`src/rtl/lcd_pkg.sv`:
```
// lcd_pkg: HD44780 commands, pet state codes, FSM state types and text ROM helpers
package lcd_pkg;

   localparam logic [7:0] CMD_FUNC  = 8'h38;
   localparam logic [7:0] CMD_DISP  = 8'h0C;
   localparam logic [7:0] CMD_CLR   = 8'h01;
   localparam logic [7:0] CMD_ENTRY = 8'h06;
   localparam logic [7:0] CMD_LINE1 = 8'h80;
   localparam logic [7:0] CMD_LINE2 = 8'hC0;

   localparam logic [2:0] ST_NORMAL     = 3'd0;
   localparam logic [2:0] ST_HAMBRIENTO = 3'd1;
   localparam logic [2:0] ST_ENFERMO    = 3'd2;
   localparam logic [2:0] ST_DORMIDO    = 3'd3;
   localparam logic [2:0] ST_JUGANDO    = 3'd4;
   localparam logic [2:0] ST_FELIZ      = 3'd5;
   localparam logic [2:0] ST_TEST       = 3'd6;
   localparam logic [2:0] ST_MUERTO     = 3'd7;

   localparam logic [2:0] BAR_LEN  = 3'd5;
   localparam logic [7:0] CH_SPACE = 8'h20;
   localparam logic [7:0] CH_BLOCK = 8'hFF;

   typedef enum logic [1:0] {W_IDLE, W_SETUP, W_PULSE, W_HOLD} wr_state_t;
   typedef enum logic [2:0] {PWRUP, INIT, IDLE, ADDR1, LINE1, ADDR2, LINE2} lcd_state_t;

   function automatic logic [7:0] init_cmd(input logic [1:0] i);
      return i == 2'd0 ? CMD_FUNC : i == 2'd1 ? CMD_DISP : i == 2'd2 ? CMD_CLR : CMD_ENTRY;
   endfunction

   function automatic logic [7:0] line1_char(input logic [2:0] code, input logic [3:0] idx);
      logic [127:0] t;
      case (code)
         ST_NORMAL:     t = {"NORMAL",     {10{CH_SPACE}}};
         ST_HAMBRIENTO: t = {"HAMBRIENTO", {6{CH_SPACE}}};
         ST_ENFERMO:    t = {"ENFERMO",    {9{CH_SPACE}}};
         ST_DORMIDO:    t = {"DORMIDO",    {9{CH_SPACE}}};
         ST_JUGANDO:    t = {"JUGANDO",    {9{CH_SPACE}}};
         ST_FELIZ:      t = {"FELIZ",      {11{CH_SPACE}}};
         ST_TEST:       t = {"TEST",       {12{CH_SPACE}}};
         default:       t = {"MUERTO",     {10{CH_SPACE}}};
      endcase
      t = t << {idx, 3'b000};
      return t[127:120];
   endfunction

   function automatic logic [7:0] bar_char(input logic [2:0] level, input logic [2:0] pos);
      logic [2:0] lim;
      lim = (level > BAR_LEN) ? BAR_LEN : level;
      return (pos < lim) ? CH_BLOCK : CH_SPACE;
   endfunction

   // Line 2 layout: "H:" bar(h) " A:" bar(a) " "
   function automatic logic [7:0] line2_char(input logic [2:0] h, input logic [2:0] a, input logic [3:0] idx);
      return idx == 4'd0 ? 8'h48 :
             idx == 4'd1 ? 8'h3A :
             idx <  4'd7 ? bar_char(h, 3'(idx - 4'd2)) :
             idx == 4'd7 ? CH_SPACE :
             idx == 4'd8 ? 8'h41 :
             idx == 4'd9 ? 8'h3A :
             idx < 4'd15 ? bar_char(a, 3'(idx - 4'd10)) : CH_SPACE;
   endfunction

endpackage

```
`src/rtl/lcd_byte_writer.sv`:
```
// lcd_byte_writer: one HD44780 byte transfer as SETUP / PULSE / HOLD with start/done handshake
module lcd_byte_writer
   import lcd_pkg::*;
#(
   parameter int EN_CYC  = 25,
   parameter int CMD_CYC = 2500,
   parameter int CLR_CYC = 100000
) (
   input  logic       clk,
   input  logic       rst,
   input  logic       start,
   input  logic       rs_in,
   input  logic [7:0] data_in,
   output logic       rs,
   output logic [7:0] data,
   output logic       enable,
   output logic       done
);

   localparam int MAXW = (CLR_CYC > CMD_CYC ? CLR_CYC : CMD_CYC) > EN_CYC ?
                         (CLR_CYC > CMD_CYC ? CLR_CYC : CMD_CYC) : EN_CYC;
   localparam int CW = $clog2(MAXW) + 1;

   wr_state_t     state, state_n;
   logic [CW-1:0] cnt, cnt_n, hold_last;

   assign hold_last = (!rs && data == CMD_CLR) ? CW'(CLR_CYC - 1) : CW'(CMD_CYC - 1);
   assign enable    = (state == W_PULSE);

   // Phase register; rs/data latch only on start so they stay put for the whole transfer
   always_ff @(posedge clk or posedge rst) begin
      if (rst) begin
         state <= W_IDLE;
         cnt   <= '0;
         rs    <= 1'b0;
         data  <= 8'h00;
      end else begin
         state <= state_n;
         cnt   <= cnt_n;
         if (start) begin
            rs   <= rs_in;
            data <= data_in;
         end
      end
   end

   // Phase sequencing; done marks the last HOLD cycle so a new start chains with no gap
   always_comb begin
      state_n = state;
      cnt_n   = '0;
      done    = 1'b0;
      case (state)
         W_IDLE:  state_n = start ? W_SETUP : W_IDLE;
         W_SETUP: state_n = W_PULSE;
         W_PULSE: begin
            state_n = (cnt == CW'(EN_CYC - 1)) ? W_HOLD : W_PULSE;
            cnt_n   = (cnt == CW'(EN_CYC - 1)) ? '0 : cnt + 1'b1;
         end
         default: begin
            done    = (cnt == hold_last);
            state_n = !done ? W_HOLD : start ? W_SETUP : W_IDLE;
            cnt_n   = done ? '0 : cnt + 1'b1;
         end
      endcase
   end

endmodule

```
`src/rtl/lcd_state_writer.sv`:
```
// lcd_state_writer: power-up/init of an HD44780 and refresh of the pet status text.
// Build macro LCD_LINE2_EN adds line 2 (health/food bars) to every refresh.
module lcd_state_writer
   import lcd_pkg::*;
#(
   parameter int EN_CYC    = 25,
   parameter int CMD_CYC   = 2500,
   parameter int CLR_CYC   = 100000,
   parameter int PWRUP_CYC = 1000000
) (
   input  logic       clk,
   input  logic       rst,
   input  logic [2:0] state_code,
   input  logic [2:0] level_h,
   input  logic [2:0] level_a,
   input  logic       upd_req,
   output logic       rs,
   output logic       rw,
   output logic [7:0] data,
   output logic       enable,
   output logic       busy
);

   localparam int PW = $clog2(PWRUP_CYC) + 1;

   lcd_state_t    state, state_n;
   logic [PW-1:0] cnt, cnt_n;
   logic [3:0]    idx, idx_n;
   logic          pend, pend_n, take, changed, refreshing;
   logic [2:0]    snap_s, snap_h, snap_a;
   logic          start, done, b_rs;
   logic [7:0]    b_data;

   assign rw         = 1'b0;
   assign busy       = (state != IDLE);
   assign refreshing = state inside {ADDR1, LINE1, ADDR2, LINE2};

`ifdef LCD_LINE2_EN
   assign changed = {state_code, level_h, level_a} != {snap_s, snap_h, snap_a};
`else
   assign changed = state_code != snap_s;
`endif

   lcd_byte_writer #(
      .EN_CYC (EN_CYC),
      .CMD_CYC(CMD_CYC),
      .CLR_CYC(CLR_CYC)
   ) u_wr (
      .clk    (clk),
      .rst    (rst),
      .start  (start),
      .rs_in  (b_rs),
      .data_in(b_data),
      .rs     (rs),
      .data   (data),
      .enable (enable),
      .done   (done)
   );

   // Sequencer state, power-up counter, byte index, pending flag and displayed snapshot
   always_ff @(posedge clk or posedge rst) begin
      if (rst) begin
         state  <= PWRUP;
         cnt    <= '0;
         idx    <= '0;
         pend   <= 1'b0;
         snap_s <= '0;
         snap_h <= '0;
         snap_a <= '0;
      end else begin
         state <= state_n;
         cnt   <= cnt_n;
         idx   <= idx_n;
         pend  <= pend_n;
         if (take) begin
            snap_s <= state_code;
            snap_h <= level_h;
            snap_a <= level_a;
         end
      end
   end

   // Next byte selection: each byte is issued in the cycle the previous one reports done
   always_comb begin
      state_n = state;
      cnt_n   = cnt;
      idx_n   = idx;
      pend_n  = pend;
      take    = 1'b0;
      start   = 1'b0;
      b_rs    = 1'b0;
      b_data  = 8'h00;
      case (state)
         PWRUP: begin
            if (cnt == PW'(PWRUP_CYC - 1)) begin
               start   = 1'b1;
               b_data  = CMD_FUNC;
               state_n = INIT;
               idx_n   = '0;
               cnt_n   = '0;
            end else begin
               cnt_n = cnt + 1'b1;
            end
         end
         INIT: begin
            if (done && idx == 4'd3) begin
               state_n = IDLE;
               pend_n  = 1'b1;
            end else if (done) begin
               idx_n  = idx + 4'd1;
               start  = 1'b1;
               b_data = init_cmd(idx[1:0] + 2'd1);
            end
         end
         IDLE: begin
            if (pend || upd_req || changed) begin
               start   = 1'b1;
               b_data  = CMD_LINE1;
               state_n = ADDR1;
               pend_n  = 1'b0;
               take    = 1'b1;
            end
         end
         ADDR1: begin
            if (done) begin
               start   = 1'b1;
               b_rs    = 1'b1;
               b_data  = line1_char(snap_s, 4'd0);
               idx_n   = '0;
               state_n = LINE1;
            end
         end
         LINE1: begin
            if (done && idx == 4'd15) begin
`ifdef LCD_LINE2_EN
               start   = 1'b1;
               b_data  = CMD_LINE2;
               state_n = ADDR2;
`else
               state_n = IDLE;
`endif
            end else if (done) begin
               idx_n  = idx + 4'd1;
               start  = 1'b1;
               b_rs   = 1'b1;
               b_data = line1_char(snap_s, idx + 4'd1);
            end
         end
         ADDR2: begin
            if (done) begin
               start   = 1'b1;
               b_rs    = 1'b1;
               b_data  = line2_char(snap_h, snap_a, 4'd0);
               idx_n   = '0;
               state_n = LINE2;
            end
         end
         LINE2: begin
            if (done && idx == 4'd15) begin
               state_n = IDLE;
            end else if (done) begin
               idx_n  = idx + 4'd1;
               start  = 1'b1;
               b_rs   = 1'b1;
               b_data = line2_char(snap_h, snap_a, idx + 4'd1);
            end
         end
         default: state_n = PWRUP;
      endcase
      if (refreshing && (upd_req || changed)) pend_n = 1'b1;
   end

endmodule

```
`config.mk`:
```
export PLATFORM = ihp-sg13g2
export DESIGN_NAME = lcd_state_writer
export DESIGN_NICKNAME = d
export VERILOG_FILES = /design/src/rtl/lcd_pkg.sv /design/src/rtl/lcd_byte_writer.sv /design/src/rtl/lcd_state_writer.sv
export SDC_FILE = /design/constraint.sdc
export NUM_CORES = 1
export LEC_CHECK = 0
export BUFFER_PORTS_ARGS = -buffer_cell sg13g2_buf_4
export CAP_MARGIN = 20
export CORE_MARGIN = 20
export CORE_UTILIZATION = 45
export DETAILED_ROUTE_END_ITERATION = 12
export PLACE_DENSITY = 0.75
export SLEW_MARGIN = 5
export SYNTH_ARGS = -nofsm -noshare
export SYNTH_HDL_FRONTEND = slang
export SYNTH_SLANG_ARGS = --single-unit
export TNS_END_PERCENT = 100
```
`constraint.sdc`:
```
create_clock -name clk -period 5.1 [get_ports clk]
set_input_delay 0.765 -clock clk [delete_from_list [all_inputs] [get_ports clk]]
set_output_delay 0.765 -clock clk [all_outputs]
set_load 0.02 [all_outputs]
```
* Word level (Yosys, flattened, before mapping)
Cells that the tools add are included.
** Storage, ports and cells
- Register bits :: 67
- Word-level logic and storage cells :: 150
- Input bits :: 12
- Output and inout bits :: 12
** Operators by class
- Add/subtract/negate cells :: 6
- Equality and inequality tests :: 39
- Reductions and logical operators :: 23
- Order comparisons :: 6
- Shift-type cells :: 1
- Mux-type cells :: 64
** Operators with widths (number)
- 125-bit case mux with 7 select lines :: 1
- 128-bit 2-to-1 mux :: 3
- 128-bit by 7-bit left shift with 128-bit output :: 1
- 8-bit 2-to-1 mux :: 14
- 8-bit case mux with 7 select lines :: 1
- 18-bit 2-to-1 mux :: 2
- 18-bit case mux with 2 select lines :: 1
- 3-bit 2-to-1 mux :: 9
- 4-bit 2-to-1 mux :: 6
- 6-bit 2-to-1 mux :: 4
- 21-bit by 1-bit adder with 21-bit output (second input constant) :: 1
- 21-bit by 20-bit equality test with 1-bit output (second input constant) :: 1
- 21-bit 2-to-1 mux :: 1
- 18-bit by 1-bit adder with 18-bit output (second input constant) :: 1
- 18-bit equality test :: 1
- 18-bit by 5-bit equality test with 1-bit output (second input constant) :: 1
- 3-bit equality test (second input constant) :: 6
- 3-bit case mux with 6 select lines :: 1
- 17-bit 2-to-1 mux :: 1
- 4-bit case mux with 4 select lines :: 1
- 7-bit 2-to-1 mux :: 2
- 2-bit inequality test (second input constant) :: 7
- 3-bit by 2-bit equality test with 1-bit output (second input constant) :: 4
- 4-bit equality test (second input constant) :: 3
- 36 further kinds :: 66

* Longest topological paths before layout
- Word-level depth :: 14
- Gate-level depth with buffers :: 10

* Hierarchy
Synthesis repeated with hierarchy kept, for this count alone.
** Unflattened totals
- Cells, all modules :: 550
- Area total of the unflattened synthesis :: 8090.2 um^2
** Modules (own cells, without submodules)
- lcd_state_writer :: area each 5546.4 um^2, cells each 417, instances 1
- lcd_byte_writer :: area each 2543.8 um^2, cells each 133, instances 1

* Worst setup path after synthesis
Ideal clock, no wire load.
- Path kind :: in2reg
- Start :: input port state_code[2]
- End :: register u_wr.state[0]
- Required time :: 4.956 ns
- Path buffers :: 2
- Setup time :: 0.144 ns
- Cell stages on the path :: 9
- Path slack :: 3.165 ns
- Arrival :: 1.791 ns
- Cell sequence :: xor2_1 nor4_1 a21oi_1 buf_4 or2_1 buf_8 a21oi_2 nor2b_1 a221oi_1
** Between the ends
- Longest elaborated chain between the ends :: 7
** Ends and longest elaborated chain
- from (decl) :: line lcd_state_writer.sv:13 : input logic [2:0] state_code,
- 3-bit inequality test (*) :: line lcd_state_writer.sv:41 : assign changed = state_code != snap_s;
- 1-bit logical OR (*) :: line lcd_state_writer.sv:116 : if (pend || upd_req || changed) begin
- 1-bit 2-to-1 mux (*) :: line lcd_state_writer.sv:116
- 1-bit case mux with 5 select lines (*) :: line lcd_state_writer.sv:93 : case (state)
- 1-bit 2-to-1 mux (*) :: line lcd_byte_writer.sv:53, lcd_byte_writer.sv:61
- 2-bit 2-to-1 mux :: line lcd_byte_writer.sv:61 : state_n = !done ? W_HOLD : start ? W_SETUP : W_IDLE;
- 2-bit case mux with 3 select lines (*) :: line lcd_byte_writer.sv:52 : case (state)
- via u_wr.state_n[0] :: line lcd_byte_writer.sv:24 : wr_state_t state, state_n;
- to (signal assigned) :: line lcd_byte_writer.sv:38 : state <= state_n;
- to (decl) :: line lcd_byte_writer.sv:24
Mark *: on every way through the listed nets, which the timed path passes. The rest lies on a longest branch.
A chain may end at the register's enable or synchronous reset.

* Worst setup path in the final report
- Start :: input port state_code[0]
- End :: register u_wr.state[0]
The elaborated chain is that of the path after synthesis.

==> results.md <==
* Critical Path RT at 5300 ps
* Ant. Diodes at 0
* CTS sink count at 67
* Commonest register cell after synthesis: dfrbpq_1
* Setup repair bufs after CTS at 0
* Cell count after synthesis at 570
* Num CTS Buffers at 17
* CTS tree: built
* Initial Util at 46.3%
* CP max stage delay at 400 ps
* # DRC at 0
* H-Tree Depth at 4
* Worst slew margin at 82.5%
* Largest net degree at the start of global routing at 17
* Static leakage at 597 nW
* Count of input and output buffers at 22
* Largest cells by area after synthesis: dfrbpq_1 (40%), o21ai_1 (5.7%), nor2_1 (5.0%), nand2_1 (4.3%), xor2_1 (4.2%)
* FILL cells at 1060
* Worst reg2reg startpoint: snap_s[0]$_DFFE_PP0P_
* DRT iter0 DRCs at 310
* Status: complete, but fails checks
* Synth cell count leaders: dfrbpq_1 (67), nor2_1 (57), o21ai_1 (52)
* Synth Warn # at 1
* Tot GR Track Use at 6.99%
* Cts repair resizes at 0
* Hold slack at 283 ps
* Sequential Area at 3280 um2
* Clock buffer depth at 2
* Max-fanout violation count at 1
* Root buffer cell: buf_4
* Total Wirelength at 15.3 mm
* Critical Path Sink Type: flop
* Synthesized area per cell at 14.5 um2
* Num rows at 35
* Cell with the most instances after synthesis: dfrbpq_1
* Synth top area share at 39.6%
* Register area share after synthesis at 39.6%
* Remaining antenna violation count at 0
* Sequential cell fraction of total power at 61.4%
* Drt via density at 6.79
* Vias in the first global route at 4165
* Final hold vios at 0
* Reg2Reg Depth at 8
* Area of the core at 17900 um2
* Unrepaired setup endpoints after global routing: no
* Clock power share at 35.0%
* Hold Path Cell Cnt at 1
* Antenna violations before repair at 0
* Critical path cell sequence: buf_4 -> xor2_1 -> nor4_1 -> a21oi_1 -> or2_1 -> a21oi_2 -> buf_1 -> nor2b_1 -> a221oi_1
* Die area at 30900 um2
* Pwr per Cell Area at 126 nW/um2
* Syn Nets at 582
* HPWL after DPL at 11.9 mm
* Final net count at 622
* Remaining global-route overflow at 0
* First-pass GRT wire length at 25.6 mm
* Via count at 4219
* Crit path kind: in2reg
* RR Endpoint: u_wr.state[0]$_DFF_PP0_
* Reg2Reg Setup Slack at 3130 ps
* Final min period at 2190 ps
* Final setup fails at 0
* Detailed Routing Iterations Pass 1 at 4
* Skew final at 5.98 ps
* Violated checks: fanout limit
* Share of cells above drive strength 1 at 7.89%
* Die Span X at 176 um
* P_sw at 0.000178 W
* Layout area overhead at 8.25%
* Area leader, netlist: dfrbpq_1
* Sw frac at 15.7%
* Skew-Pair Late Insertion Delay at 340 ps
* Fin crit share at 42.9%
* Worst-path clk slew at 30 ps
* Fmax at 457 MHz
* Slowest CP cell: a21oi_1
* Tightest Pin Transition at 440 ps
* WL/cell at 24.7 um
* Synth cell types at 35
* Setup_tns at 0 ps
* Mapped Area at 8290 um2
* CP Launch Type: input pin
* IO Count at 24
* Maxcap violations at 0
* Slew Limit Fails at 0
* Worst-path fanout max at 8
* Die height at 176 um
* Yosys reg bits at 67
* RePlAce Congestion at 0.499
* Sink of the worst hold path: cnt[1]$_DFFE_PP0P_
* Post-CTS Hold Buffers at 0
* Worst Path Arrival at 2390 ps
* Tapcell count at 0
* Comb pwr share at 3.6%
* Hold Path Origin: cnt[1]$_DFFE_PP0P_
* Footprint of the multi-input gates at 4450 um2
* VDD IR max at 0.00176 V
* Cell internal pwr at 0.000953 W
* Hold WC Path Type: reg2reg
## critical path: cells and delay by family
family	cells	cell delay (ps)
AO/OA/AOI/OAI	3	550
XOR/XNOR	1	100
buffers and inverters	2	240
AND/OR/NAND/NOR	3	720
## through the flow
step / area [um2] / cells / util, % / power (W) / setup slack, ps
after floorplan: 8290 / 570 / - / 0.000729 / 2960
final: 8970 / 621 / 50.1 / 0.00113 / 2910
after global placement: 8510 / 591 / 47.5 / 0.000741 / 2700
after detailed placement: 8510 / 591 / 47.5 / 0.000742 / 2570
after CTS: 8970 / 621 / 50.1 / 0.00114 / 2920
after global routing: 8970 / 621 / 50.1 / 0.00117 / 2780
## flip-flops by register name (all words and copies together), names as in the netlist
name	flops
state	3
snap_h	3
pend	1
u_wr.rs	1
u_wr.state	2
snap_s	3
snap_a	3
u_wr.data	8
idx	4
u_wr.cnt	18
cnt	21
## cells by family after synthesis
family,share of synthesized area (%)
DFF,39.6
buffers and inverters,6.57
and+or+nand+nor,28.5
xor gates and xnor gates,7.36
muxes,3.28
other,0.0876
AOI/OAI and AO/OA,14.6
## cell type report
class	instances	share of cell area [%]
multi-input combinational	434	49.6
sequential	67	36.6
timing repair buffer	67	7.20
clock buffer	17	4.37
inverter	22	1.33
clock inverter	13	0.789
tie	1	0.0809
## per-layer routing
metal   share of wire, %  wire [um]  track usage, %
Metal2                50       7630            17.6
Metal3                46       7070            11.1
Metal4               4.0        615               0
Metal5                 0          0               0
## power by group through the flow
stage / registers, W / logic (W) / clock network (W)
global route: 0.000695 / 0.0000452 / 0.000427
global placement: 0.000701 / 0.0000393 / 0
CTS: 0.000695 / 0.0000404 / 0.000403
detailed placement: 0.000702 / 0.0000402 / 0
finish: 0.000695 / 0.0000408 / 0.000396
floorplan: 0.000701 / 0.0000280 / 0
## worst max-delay path by stage
stage	start	to	slack, ps
2_1_floorplan	rst	cnt[0]$_DFFE_PP0P_	2960
3_3_place_gp	state_code[2]	u_wr.state[0]$_DFF_PP0_	2700
3_5_place_dp	state_code[0]	u_wr.state[0]$_DFF_PP0_	2570
4_1_cts	state_code[0]	u_wr.state[0]$_DFF_PP0_	2920
5_1_grt	state_code[0]	u_wr.state[0]$_DFF_PP0_	2780
6_report	state_code[0]	u_wr.state[0]$_DFF_PP0_	2910
## placed cells by master, fill, tap and decap left out, drive strengths merged
| master | n |
|---|---|
| or3 | 3 |
| o21ai | 52 |
| a22oi | 12 |
| nand2b | 19 |
| or4 | 2 |
| and4 | 4 |
| mux2 | 15 |
| and2 | 14 |
| and3 | 5 |
| buf | 84 |
| tielo | 1 |
| inv | 35 |
| nand2 | 50 |
| a221oi | 12 |
| nor4 | 19 |
| a21o | 11 |
| a21oi | 32 |
| xor2 | 24 |
| nand4 | 19 |
| or2 | 9 |
| nor3 | 21 |
| dfrbpq | 67 |
| nor2b | 12 |
| nand3 | 21 |
| nor2 | 58 |
| nand3b | 2 |
| xnor2 | 18 |
(Power assumes the default switching activity.)
